### config.mk
export PLATFORM = asap7
export DESIGN_NAME = control_sequencer
export DESIGN_NICKNAME = d
export VERILOG_FILES = /design/src/rtl/control_sequencer.sv
export SDC_FILE = /design/constraint.sdc
export NUM_CORES = 1
export LEC_CHECK = 0
export BUFFER_PORTS_ARGS = -buffer_cell BUFx2_ASAP7_75t_R
export CORE_MARGIN = 1
export CORE_UTILIZATION = 44
export CORNER = BC
export CTS_BUF_LIST = BUFx4_ASAP7_75t_R
export CTS_CLUSTER_DIAMETER = 8
export DETAILED_ROUTE_END_ITERATION = 16
export GPL_TIMING_DRIVEN = 0
export PLACE_DENSITY = 0.82
export SYNTH_ARGS = -nofsm -noshare
export SYNTH_HDL_FRONTEND = slang
export SYNTH_SLANG_ARGS = --single-unit
### constraint.sdc
# times in ps, capacitances in fF
create_clock -name clk -period 260 [get_ports clk]
set_clock_uncertainty 5 [all_clocks]
set_input_delay 13 -clock clk [delete_from_list [all_inputs] [get_ports clk]]
set_output_delay 13 -clock clk [all_outputs]
set_load 2 [all_outputs]
### src/rtl/control_sequencer.sv
// ============================================================================
// Module  : control_sequencer
// Brief   : Microinstruction decoder and microcode step counter with early end,
//           halt, and a device wait handshake with optional timeout.
// Revision: 1.0 - initial release
// ============================================================================
`default_nettype none

module control_sequencer #(
    parameter int STEP_BITS  = 3,
    parameter int MAX_STEP   = 7,
    parameter int DEV_IDX    = 6,
    parameter int WAIT_LIMIT = 255,
    parameter int WAIT_BITS  = 8
) (
    input  logic                 clk,
    input  logic                 reset,
    input  logic [15:0]          i_uinstr,
    input  logic                 i_flag_z,
    input  logic                 i_flag_c,
    input  logic                 i_flag_lt,
    input  logic                 i_dev_ready,
    input  logic                 i_halt,
    output logic [STEP_BITS-1:0] o_step,
    output logic                 o_eo_n,
    output logic [5:0]           o_alu_flags,
    output logic [7:0]           o_bus_out_en_n,
    output logic [7:0]           o_bus_in_en_n,
    output logic                 o_rt,
    output logic                 o_pp,
    output logic                 o_jump,
    output logic                 o_instr_done,
    output logic                 o_stalled,
    output logic                 o_timeout
);

    localparam logic [STEP_BITS-1:0] c_MAX_STEP   = MAX_STEP[STEP_BITS-1:0];
    localparam logic [STEP_BITS-1:0] c_STEP_ONE   = {{(STEP_BITS-1){1'b0}}, 1'b1};
    localparam logic [2:0]           c_DEV_IDX    = DEV_IDX[2:0];
    localparam logic [WAIT_BITS-1:0] c_WAIT_LIMIT = WAIT_LIMIT[WAIT_BITS-1:0];
    localparam logic [WAIT_BITS-1:0] c_WAIT_ONE   = {{(WAIT_BITS-1){1'b0}}, 1'b1};
    localparam logic                 c_TIMEOUT_EN = (WAIT_LIMIT != 0);

    logic [STEP_BITS-1:0] r_step;
    logic [WAIT_BITS-1:0] r_wait_cnt;
    logic                 r_timeout;

    logic       w_eo_n;
    logic [2:0] w_out_sel;
    logic [2:0] w_in_sel;
    logic       w_end;
    logic       w_dev_access;
    logic       w_force;
    logic       w_stall;
    logic       w_active;
    logic       w_rt;
    logic       w_last;
    logic       w_unused;

    assign w_eo_n    = i_uinstr[15];
    assign w_out_sel = i_uinstr[14:12];
    assign w_in_sel  = i_uinstr[8:6];
    assign w_end     = i_uinstr[1];
    assign w_unused  = i_uinstr[0];

    assign w_dev_access = (w_eo_n && (w_out_sel == c_DEV_IDX)) || (w_in_sel == c_DEV_IDX);
    assign w_force      = c_TIMEOUT_EN && (r_wait_cnt == c_WAIT_LIMIT);
    assign w_stall      = w_dev_access && !i_dev_ready && !w_force;
    assign w_active     = !reset && !i_halt && !w_stall;
    assign w_rt         = w_active && w_eo_n && i_uinstr[11];
    assign w_last       = w_end || w_rt || (r_step == c_MAX_STEP);

    // Sources stay driven while held so the bus value is stable across a stall.
    always_comb begin
        o_bus_out_en_n = 8'hFF;
        o_bus_in_en_n  = 8'hFF;
        if (!reset && w_eo_n) begin
            o_bus_out_en_n = ~(8'h01 << w_out_sel);
        end
        if (w_active && (w_in_sel != 3'd0)) begin
            o_bus_in_en_n = ~(8'h01 << w_in_sel);
        end
    end

    assign o_step       = r_step;
    assign o_eo_n       = w_eo_n;
    assign o_alu_flags  = i_uinstr[14:9];
    assign o_rt         = w_rt;
    assign o_pp         = w_active && w_eo_n && i_uinstr[10];
    assign o_jump       = w_active && ((i_uinstr[5] && i_flag_c) ||
                                       (i_uinstr[4] && i_flag_z) ||
                                       (i_uinstr[3] && !i_flag_z && !i_flag_lt) ||
                                       (i_uinstr[2] && i_flag_lt));
    assign o_instr_done = w_active && w_last;
    assign o_stalled    = !reset && w_stall;
    assign o_timeout    = r_timeout;

    always_ff @(posedge clk) begin
        if (reset) begin
            r_step <= '0;
        end else if (!i_halt && !w_stall) begin
            r_step <= w_last ? '0 : r_step + c_STEP_ONE;
        end
    end

    // Halt freezes an in-progress wait so the count resumes where it left off.
    always_ff @(posedge clk) begin
        if (reset) begin
            r_wait_cnt <= '0;
        end else if (!w_stall) begin
            r_wait_cnt <= '0;
        end else if (!i_halt && (r_wait_cnt != c_WAIT_LIMIT)) begin
            r_wait_cnt <= r_wait_cnt + c_WAIT_ONE;
        end
    end

    always_ff @(posedge clk) begin
        if (reset) begin
            r_timeout <= 1'b0;
        end else if (w_force && w_dev_access && !i_dev_ready && !i_halt) begin
            r_timeout <= 1'b1;
        end
    end

endmodule

`default_nettype wire
### Word-level counts from Yosys, hierarchy flattened

Cells that the tools add are included.

| cells by class | value |
|---|---|
| add/sub/neg operators | 2 |
| equal/unequal tests | 5 |
| shift operators | 2 |
| muxes and demuxes | 3 |
| bitwise logic cells | 3 |
| reductions and logical operators | 38 |

Operators by type and width:

| cell | count |
|---|---|
| $logic_and A1 B1 Y1 | 23 |
| $mux W8 | 2 |
| $not A8 Y8 | 2 |
| $shl A1 B3 Y8 const A | 2 |
| $eq A3 B3 Y1 const B | 3 |
| $add A8 B1 Y8 const B | 1 |
| $eq A8 B8 Y1 const B | 1 |
| $ne A8 B8 Y1 const B | 1 |
| $logic_not A1 Y1 | 7 |
| $logic_or A1 B1 Y1 | 6 |
| $add A3 B1 Y3 const B | 1 |
| $mux W3 | 1 |
| $reduce_bool A3 Y1 | 1 |
| $reduce_or A2 Y1 | 1 |
| $not A1 Y1 | 1 |

| storage, ports and cells | value |
|---|---|
| flip-flop bits (word level) | 12 |
| output and inout port bits | 32 |

### Depth between registers and ports, before layout

Gate-level depths: netlist of run 1.

| depth | value |
|---|---|
| depth in word-level cells | 12 |
| mapped depth | 5 |
| depth with buffers taken out | 4 |

### Worst setup path before layout of run 1

Ideal clock, no wire load.

| timing path | value |
|---|---|
| path type | reg2out |
| start point | register r_wait_cnt[4] |
| end point | output o_bus_in_en_n[1] |
| arrival time | 173.5 ps |
| setup slack | 68.5 ps |
| stages on the path, launching flop included | 5 |
| path buffers | 0 |
| path through | DFFHQNx1 -> OR5x2 -> OR2x6 -> AO31x2 -> OR5x1 |

| between the ends | value |
|---|---|
| longest elaborated chain between the ends | 7 |

Ends and longest elaborated chain:

| item | RTL line | source |
|---|---|---|
| from (decl) | 45 | `logic [WAIT_BITS-1:0] r_wait_cnt;` |
| from (signal assigned) | 113 | `r_wait_cnt <= r_wait_cnt + c_WAIT_ONE;` |
| $eq A8 B8 Y1 | 67 | `assign w_force = c_TIMEOUT_EN && (r_wait_cnt == c_WAIT_LIMIT);` |
| $logic_not A1 Y1 | 68 | `assign w_stall = w_dev_access && !i_dev_ready && !w_force;` |
| $logic_and A1 B1 Y1 | 68 |  |
| $logic_not A1 Y1 | n/a |  |
| $logic_and A1 B1 Y1 | 69 | `assign w_active = !reset && !i_halt && !w_stall;` |
| $logic_and A1 B1 Y1 | 80 | `if (w_active && (w_in_sel != 3'd0)) begin` |
| $mux W8 | 80 |  |
| to (decl) | 28 | `output logic [7:0] o_bus_in_en_n,` |

Every way passes these cells.

### Worst setup path after layout of run 1

| timing path | value |
|---|---|
| start point | register r_wait_cnt[0] |
| end point | output o_bus_in_en_n[1] |

The elaborated chain is that of the path after synthesis.

==> impl_metrics.csv, run 1 <==
group,metric,value,unit
timing,fin_crit,251,ps
cts,cts_buffers,3,
floorplanning,die-area,61.8,um^2
final_layout,antenna-diode-count,0,
final_layout,fin_nets,213,
routing,wl_m4,33,um
critical_path,cp-start-kind,"flop",
final_layout,drive_gt1_share,53.4,%
global_routing,track_usage,7.31,%
critical_path,reg2reg_from,"r_wait_cnt[0]",
global_routing,grt_max_degree,11,
floorplanning,initial_utilization,45.8,%
cts,htreeDepth,1,
yosys,synthCells,133,
timing,drv_slew,0,
status,status,"finished clean",
power,ir_drop,4800,uV
timing,finalHoldViolations,0,
yosys,ys_warn_count,1,
routing,dr.pass1.iters,2,
floorplanning,fp-row-count,21,
routing,wl_per_cell,1.53,um
routing,vias,1462,
worst_hold_path,min_from,"reset",
yosys,synth_area,15.1,um^2
timing,fmax,3990,MHz
final_layout,finalNonFillerCells,231,
cts,cts-root-buf,"BUFx4",
routing,wl_m2,127,um
worst_hold_path,worstHoldPathCells,3,
place,dpl.cell_count,226,
power,power_leakage,0.0130,uW
cts,cts_max_path_buffers,2,
floorplanning,ioPinCount,55,
timing,whs,1.15,ps
global_routing,grt_pass1_vias,1370,
place,io_buffers,51,
critical_path,cp.arrival,233,ps
timing,relSlewSlack,86.1,%
routing,wirelength,353,um
yosys,synth-seq-cells,12,
floorplanning,coreArea,33.1,um^2
global_routing,grt.overflow.total,0,
routing,remaining_drc_errors,0,
cts,clkLatencyLatePin,37,ps
global_routing,grt_pass1_wl,591,um
yosys,synth_area_per_cell,0.114,um^2
timing,rsz0062_at_grt,"false",
critical_path,r2r_cells,5,
timing,setup_viol,0,
place,hpwl,293,um
timing,setup_tns,0,ps
critical_path,endpoint_kind,"primary output",
final_layout,syn_to_final_growth,35.5,%
timing,max_slew.worst_pin.slew,44.5,ps
routing,dr.first_iter.drc_count,11,
worst_hold_path,holdPathEnd,"o_timeout",
yosys,synth_fp_nets,156,
critical_path,cp_max_fo,8,
routing,vias_per_cell,6.33,
timing,period_share,96.4,%
worst_hold_path,hold_path_class,"in -> reg",
critical_path,path_class,"reg -> out",
critical_path,reg2reg_to,"r_wait_cnt[4]",
cts,cts_tree,"done",
routing,ant_nets,0,
floorplanning,dieHeight,7.86,um
yosys,ys_seq_area_share,23.1,%
power,power.density,8390,nW/um^2
routing,wl_m3,163,um
power,power,172,uW
floorplanning,die_w,7.86,um
cts,clk_pin_slew_worst_paths,13,ps
cts,cts.sink_count,12,
critical_path,critPathRequiredTime,242,ps
run,cap_violations,0,
critical_path,rrSetupSlack,68,ps
yosys,ys_types,33,
place,gp_congestion,0.478,
stage by stage:
stage	area [um^2]	setup slack (ps)	utilization, %
finish	20.5	9.46	62.0
global route	20.5	4.71	62.0
CTS	20.5	9.92	62.0
detailed placement	20.1	50.6	60.7
global placement	20.1	51.8	60.7
floorplan	15.1	68.5	-
layout make-up:
| type | instances | area [um^2] |
|---|---|---|
| buffer | 12 | 0.904 |
| clock buffer | 3 | 0.306 |
| multi-input combinational | 87 | 9.77 |
| tie | 1 | 0.0437 |
| clock inverter | 1 | 0.0583 |
| tap | 42 | 1.22 |
| timing repair buffer | 52 | 3.79 |
| inverter | 21 | 0.919 |
| sequential | 12 | 3.50 |
| fill | 185 | 12.6 |
registers in the layout, summed over array words and instances (netlist names):
register	flops
o_step	3
r_wait_cnt	8
o_timeout	1
power breakdown:
group / internal (uW) / switching (uW)
clock: 28.8 / 24.8
sequential: 70.6 / 1.32
combinational: 22.0 / 24.6
synth_stat cells, drive strengths merged:
cell type  number  share of area [%]
INV            21                6.1
OR3            14                8.1
BUF            12                6.0
DFFHQN         12                 23
AND3            9                5.2
OR4             9                6.5
AND2            8                4.6
NOR2            6                3.5
NAND2           5                2.9
AND4            4                2.9
AO21            4                2.3
OA211           4                3.1
OA31            3                4.3
OR5             3                2.4
XNOR2           3                3.2
AOI211          2                2.3
AOI21           2                1.5
AND5            1               0.77
AO211           1                1.5
AO222           1                1.2
AO31            1                1.5
AO32            1               0.77
AO33            1               0.96
NOR3            1                1.1
OA21            1               0.67
OA222           1                1.2
OA33            1               0.96
OR2             1                1.2
TIEHI           1               0.29
how the worst max path moves through the flow:
stage,slack (ps),end,depth (start not counted),startpoint
floorplan,68,o_bus_in_en_n[1],4,r_wait_cnt[4]
global placement,52,o_bus_in_en_n[1],5,r_wait_cnt[0]
detailed placement,51,o_bus_in_en_n[1],5,r_wait_cnt[0]
CTS,10,o_bus_in_en_n[1],5,r_wait_cnt[0]
global route,5,o_bus_in_en_n[1],5,r_wait_cnt[0]
finish,9,o_bus_in_en_n[1],5,r_wait_cnt[0]
layer usage:
layer	vias up	part of all wire (%)	track usage (%)
M1	585	-	-
M2	723	36	15.5
M3	115	46	13.8
M4	39	9.3	2.36
M5	0	7.9	4.47
M6	0	0	0
M7	-	0	0
cells in the final DEF (no fill, tap or decap):
cell type / n
OA211x2: 4
NAND2x1: 5
XNOR2x2: 3
OR2x6: 1
INVx1: 21
INVx2: 1
AOI21x1: 2
NOR3x1: 1
AND2x2: 8
BUFx2: 62
OR3x1: 14
AO31x2: 1
AND4x1: 2
AND5x1: 1
OR4x2: 4
NOR2x1: 6
OR5x1: 2
OA21x2: 1
AOI211x1: 2
AO211x2: 1
AO21x1: 4
AO33x2: 1
BUFx3: 2
DFFHQNx1: 12
AND4x2: 2
AO222x2: 1
OR5x2: 1
BUFx4: 3
TIEHIx1: 1
OR4x1: 5
OA222x2: 1
OA31x2: 3
AND3x1: 9
OA33x2: 1
AO32x1: 1
cells by family (layout without fill, tap and decap cells):
kind of cell | count (synthesis) | in the layout | synth area share, %
xor+xnor | 3 | 3 | 3.18
simple gates | 61 | 61 | 39.0
compound gates | 23 | 23 | 22.4
flops | 12 | 12 | 23.1
buf+inv | 33 | 89 | 12.0
other cells | 1 | 1 | 0.289
worst max-delay path, stage by stage, from the launching register on:
cell	delay (ps)
DFFHQNx1	48
OR5x2	50
OR2x6	25
AO31x2	21
OR5x1	33
BUFx2	17
timing repair:
action                                  4_1_cts  5_1_grt
gates resized for setup                       0        0
hold buffers                                  1        0
endpoints found under the setup margin        0        0
setup buffers                                 0        0
endpoints found under the hold margin         2        0
No activity file was read; power rests on OpenSTA's default activity.
==> run 2: changes to the inputs <==
- ABC_AREA: unset -> 1
- PLACE_DENSITY: 0.82 -> 0.83
- REMOVE_ABC_BUFFERS: unset -> 1
==> impl_metrics.csv, run 2 <==
group,metric,value,unit
critical_path,reg2reg_from,"r_wait_cnt[5]",
global_routing,grt_pass1_vias,1213,
critical_path,cp_max_fo,7,
floorplanning,fp-row-count,20,
timing,max_slew.worst_pin.slew,44.5,ps
yosys,ys_warn_count,1,
final_layout,final_cell_mix,"53 x BUFx2, 18 x INVx1, 13 x NAND2x1",
timing,setup_tns,0,ps
routing,wl_m3,123,um
critical_path,critPathRequiredTime,242,ps
global_routing,grt_pass1_wl,481,um
worst_hold_path,worstHoldPathCells,4,
critical_path,cp.arrival,217,ps
yosys,synth_area_per_cell,0.113,um^2
yosys,synth_top_area_share,25.3,%
critical_path,reg2reg_to,"o_step[2]",
yosys,synth.most_common_cell,"INVx1",
yosys,synth-seq-cells,12,
critical_path,critPathBufInv,2,
yosys,ys_seq_area_share,25.3,%
worst_hold_path,min_from,"i_uinstr[11]",
final_layout,fill_cells,164,
timing,relSlewSlack,86.1,%
place,hpwl,238,um
cts,cts.sink_count,12,
cts,clk_pin_slew_worst_paths,12,ps
status,status,"finished clean",
timing,drv_slew,0,
global_routing,grt.overflow.total,0,
routing,vias_per_cell,5.46,
cts,htreeDepth,1,
power,power_leakage,0.0115,uW
power,power,168,uW
final_layout,drive_gt1_share,47.4,%
routing,wl_m4,48,um
run,cap_violations,0,
yosys,synthTopCellsByCount,"18 x INVx1, 13 x NAND2x1, 12 x DFFHQNx1",
yosys,synth_area,13.8,um^2
place,gp_congestion,0.563,
final_layout,largest_register_ffs,8,
routing,dr.pass1.iters,2,
final_layout,antenna-diode-count,0,
yosys,synth_largest_area_cell,"DFFHQNx1",
critical_path,rrSetupSlack,44,ps
global_routing,track_usage,6.20,%
routing,wl_m2,94,um
floorplanning,coreArea,30.0,um^2
power,power.density,9040,nW/um^2
timing,rsz0062_at_grt,"false",
yosys,synthCells,122,
routing,dr.first_iter.drc_count,7,
worst_hold_path,holdPathEnd,"o_step[1]",
cts,cts-root-buf,"BUFx4",
cts,cts_buffers,3,
final_layout,fin_nets,195,
power,ir_drop,5100,uV
final_layout,final_common_cell,"BUFx2",
critical_path,r2r_cells,9,
floorplanning,initial_utilization,46.0,%
timing,finalHoldViolations,0,
critical_path,cp_slowest_cell,"DFFHQNx1",
worst_hold_path,hold_path_class,"in -> reg",
place,io_buffers,50,
timing,period_share,90.5,%
floorplanning,die-area,57.8,um^2
critical_path,path_class,"reg -> out",
final_layout,syn_to_final_growth,34.5,%
yosys,ys_types,25,
cts,cts_tree,"done",
cts,cts_resized,0,
routing,remaining_drc_errors,0,
critical_path,critPathTopFamily,"simple AND/OR/NAND/NOR gates",
floorplanning,ioPinCount,55,
yosys,postSynth.asyncResetShare,0,%
yosys,synth_ff_type,"DFFHQNx1",
routing,vias,1153,
floorplanning,die_w,7.60,um
critical_path,cp-start-kind,"flop",
cts,clkLatencyLatePin,36,ps
critical_path,endpoint_kind,"primary output",
routing,wirelength,277,um
cts,cts_max_path_buffers,2,
timing,setup_viol,0,
final_layout,regMostFlops,"r_wait_cnt",
global_routing,grt_max_degree,13,
routing,wl_per_cell,1.31,um
floorplanning,dieHeight,7.60,um
timing,fmax,4250,MHz
critical_path,max_stage_delay,54,ps
critical_path,crit_path_cell_trace,"NOR2x2 > NAND2x2 > NOR3x2 > OAI21x1 > BUFx3 > OR5x1 > BUFx2",
yosys,synthTopCellsByArea,"DFFHQNx1 25%, NAND2x1 8.2%, OR4x1 5.9%",
timing,fin_crit,235,ps
routing,ant_nets,0,
run 2: cell types whose count changed after synthesis, sizes merged, moves of 3 or more:
cell	change
OR5	+3
XNOR2	-3
NAND2	+11
OA211	-4
OAI21	+6
AND4	-3
AOI21	+4
OR3	-14
OA31	-3
AND2	-3
NOR2	+8
AND3	-5
run 2: worst reg2reg max path, stage by stage, from the launching register on:
cell and delay (ps):
DFFHQNx1 54, NOR2x2 18, NAND2x2 14, NOR3x2 15, OAI21x1 24, BUFx3 23, BUFx3 18, OR2x2 19
XOR2x1 16, NOR2x1 9
run 2: area by class of cell:
cell class / count / area, um^2 / share of cell area (%)
tie cells: 1 / 0.0437 / 0.235
multi-input cells: 77 / 8.43 / 45.3
clock inverters: 1 / 0.0583 / 0.314
inverters: 22 / 1.05 / 5.65
clock buffers: 3 / 0.306 / 1.65
repair buffers: 55 / 4.04 / 21.7
flip-flops and latches: 12 / 3.50 / 18.8
well taps: 40 / 1.17 / 6.27
run 2: cell families after synthesis:
group / synth area share (%)
simple gates: 44.0
buf+inv: 13.4
compound gates: 14.5
flops: 25.3
xor+xnor: 2.53
other cells: 0.316
run 2: worst max-delay path by stage:
stage                        from  slack [ps]                to  cells past startpoint
finish              r_wait_cnt[5]          25  o_bus_in_en_n[4]                      7
global route        r_wait_cnt[5]          17      o_instr_done                      8
CTS                 r_wait_cnt[5]          25  o_bus_in_en_n[4]                      7
detailed placement  r_wait_cnt[5]          39      o_instr_done                      8
global placement    r_wait_cnt[5]          40      o_instr_done                      8
floorplan           r_wait_cnt[5]          53         o_step[0]                      8
run 2: what timing repair did:
action                                 in CTS  in global routing
setup endpoints to repair                   1                  0
hold buffers                                3                  0
setup buffers                               2                  0
endpoints found under the hold margin       4                  0
run 2: metrics by stage:
stage	instances	area, um^2	setup slack [ps]	hold slack [ps]	utilization [%]
floorplan	112	13.0	52.8	2.73	-
global placement	202	17.8	40.3	21.0	59.4
detailed placement	202	17.8	39.2	21.0	59.4
CTS	211	18.6	24.8	3.79	61.9
global route	211	18.6	17.0	5.77	61.9
finish	211	18.6	24.7	4.01	61.9
run 2: power breakdown:
| group | leakage, uW | switching (uW) | internal, uW |
|---|---|---|---|
| sequential | 0.00198 | 1.20 | 71.1 |
| clock | 0.000261 | 24.3 | 28.8 |
| combinational | 0.00927 | 23.9 | 18.8 |
run 2: metal layers:
metal	global-route usage (%)	up-vias	part of all wire, %
M1	-	486	-
M2	11.1	570	34
M3	11.7	73	44
M4	6.34	24	17
M5	1.60	0	4.0
M6	0	0	0
M7	0	-	0
==> run 3: changes to the inputs <==
--- a/config.mk
+++ b/config.mk
@@ -6,8 +6,7 @@
 export NUM_CORES = 1
 export LEC_CHECK = 0
-export ABC_AREA = 1
 export BUFFER_PORTS_ARGS = -buffer_cell BUFx2_ASAP7_75t_R
 export CORE_MARGIN = 1
-export CORE_UTILIZATION = 44
+export CORE_UTILIZATION = 49
 export CORNER = BC
 export CTS_BUF_LIST = BUFx4_ASAP7_75t_R
@@ -15,5 +14,5 @@
 export DETAILED_ROUTE_END_ITERATION = 16
 export GPL_TIMING_DRIVEN = 0
-export PLACE_DENSITY = 0.83
+export PLACE_DENSITY = 0.89
 export REMOVE_ABC_BUFFERS = 1
 export SYNTH_ARGS = -nofsm -noshare
--- a/constraint.sdc
+++ b/constraint.sdc
@@ -4,3 +4,3 @@
 set_input_delay 13 -clock clk [delete_from_list [all_inputs] [get_ports clk]]
 set_output_delay 13 -clock clk [all_outputs]
-set_load 2 [all_outputs]
+set_load 10 [all_outputs]
==> impl_metrics.csv, run 3 (synthesized netlist as in run 1, its figures left out) <==
group,metric,value,unit
timing,max_slew.worst_pin.slew,47.3,ps
floorplanning,die-area,57.1,um^2
floorplanning,fp-row-count,20,
floorplanning,dieHeight,7.56,um
routing,wirelength,344,um
routing,wl_m2,117,um
status,status,"finished clean",
global_routing,grt_pass1_vias,1313,
routing,remaining_drc_errors,0,
worst_hold_path,worstHoldPathCells,3,
critical_path,cp-start-kind,"flop",
floorplanning,die_w,7.56,um
critical_path,critPathRequiredTime,242,ps
routing,wl_per_cell,1.55,um
final_layout,final_common_cell,"BUFx2",
timing,setup_viol,0,
timing,fin_crit,256,ps
routing,vias,1443,
place,hpwl,276,um
final_layout,antenna-diode-count,0,
critical_path,cp_slowest_cell,"OR5x2",
final_layout,fin_nets,206,
cts,cts.sink_count,12,
place,gp_congestion,0.473,
routing,ant_nets,0,
final_layout,final_cell_mix,"52 x BUFx2, 21 x INVx1, 14 x OR3x1",
critical_path,cp-startpoint,"r_wait_cnt[1]",
timing,whs,1.53,ps
critical_path,cp_max_fo,8,
worst_hold_path,hold_path_class,"in -> reg",
critical_path,rrSetupSlack,66,ps
floorplanning,initial_utilization,50.9,%
floorplanning,ioPinCount,55,
final_layout,largest_register_ffs,8,
routing,wl_m4,31,um
final_layout,fill_cells,175,
place,place_ws,40.7,ps
critical_path,path_class,"reg -> out",
power,ir_drop,7930,uV
global_routing,grt_pass1_wl,534,um
routing,dr.pass1.iters,2,
cts,cts_tree,"done",
critical_path,endpoint_kind,"primary output",
final_layout,syn_to_final_growth,32.1,%
cts,clkLatencyLatePin,36,ps
power,power_leakage,0.0131,uW
routing,wl_m3,168,um
timing,period_share,98.4,%
cts,cts_resized,0,
timing,fmax,3910,MHz
routing,dr.first_iter.drc_count,27,
timing,worst_slack,4.08,ps
power,power.density,9170,nW/um^2
cts,clk_pin_slew_worst_paths,13,ps
global_routing,grt.overflow.total,0,
floorplanning,coreArea,29.7,um^2
timing,setup_tns,0,ps
place,io_buffers,50,
final_layout,drive_gt1_share,51.6,%
global_routing,track_usage,6.87,%
final_layout,regMostFlops,"r_wait_cnt",
cts,cts-root-buf,"BUFx4",
timing,relSlewSlack,85.2,%
critical_path,reg2reg_from,"r_wait_cnt[1]",
worst_hold_path,min_from,"i_dev_ready",
timing,drv_slew,0,
global_routing,grt_max_degree,12,
critical_path,r2r_cells,5,
critical_path,cp.arrival,238,ps
critical_path,critPathTopFamily,"simple AND/OR/NAND/NOR gates",
routing,vias_per_cell,6.50,
final_layout,final_core_util,67.2,%
run,cap_violations,0,
timing,finalHoldViolations,0,
critical_path,critPathBufInv,1,
critical_path,cp.depth,5,
cts,cts_buffers,3,
critical_path,crit_path_cell_trace,"OR5x2 > OR2x6 > AO31x2 > OR5x1 > BUFx2",
critical_path,max_stage_delay,50,ps
cts,htreeDepth,1,
cts,cts_max_path_buffers,2,
## run 3: worst paths after layout
| check | to |
|---|---|
| worst max-delay path | o_bus_in_en_n[2] |
| worst min-delay path | r_wait_cnt[7] |
| worst max register to register | o_timeout |
| worst min register to register | r_wait_cnt[7] |
## run 3: through the flow
step / instance area [um^2] / std cells / total power (uW)
floorplan: 14.2 / 121 / 105
global placement: 19.0 / 211 / 131
detailed placement: 19.0 / 211 / 132
CTS: 19.6 / 217 / 184
global route: 20.0 / 222 / 188
finish: 20.0 / 222 / 183
## run 3: report_power, final
| part | switching (uW) | leakage (uW) | internal (uW) |
|---|---|---|---|
| sequential | 1.23 | 0.00198 | 70.6 |
| clock | 24.2 | 0.000261 | 28.8 |
| combinational | 39.1 | 0.0109 | 19.4 |
## run 3: worst register-to-register path, stage by stage (launching register included)
cell      delay, ps
DFFHQNx1         43
OR5x2            50
OR4x2            37
OR4x1            29
AOI21x1           9
BUFx2            15
## run 3: layout make-up
cell class	instances	area [um^2]	share of cell area, %
Tie cell	1	0.0437	0.219
Multi-Input combinational cell	87	9.77	48.9
Sequential cell	12	3.50	17.5
Clock buffer	3	0.306	1.53
Timing Repair Buffer	57	4.23	21.2
Tap cell	40	1.17	5.84
Clock inverter	1	0.0583	0.292
Inverter	21	0.919	4.60
## run 3: routing by layer
layer / part of all wire (%) / vias up / track usage [%]
M1: - / 571 / -
M4: 9.0 / 41 / 2.30
M3: 49 / 113 / 14.0
M7: 0 / - / 0
M2: 34 / 718 / 13.8
M5: 7.6 / 0 / 3.52
M6: 0 / 0 / 0
## run 3: what timing repair did
action	CTS	global route
endpoints found under the setup margin	0	6
hold buffers	2	0
endpoints found under the hold margin	2	0
setup buffers	0	5
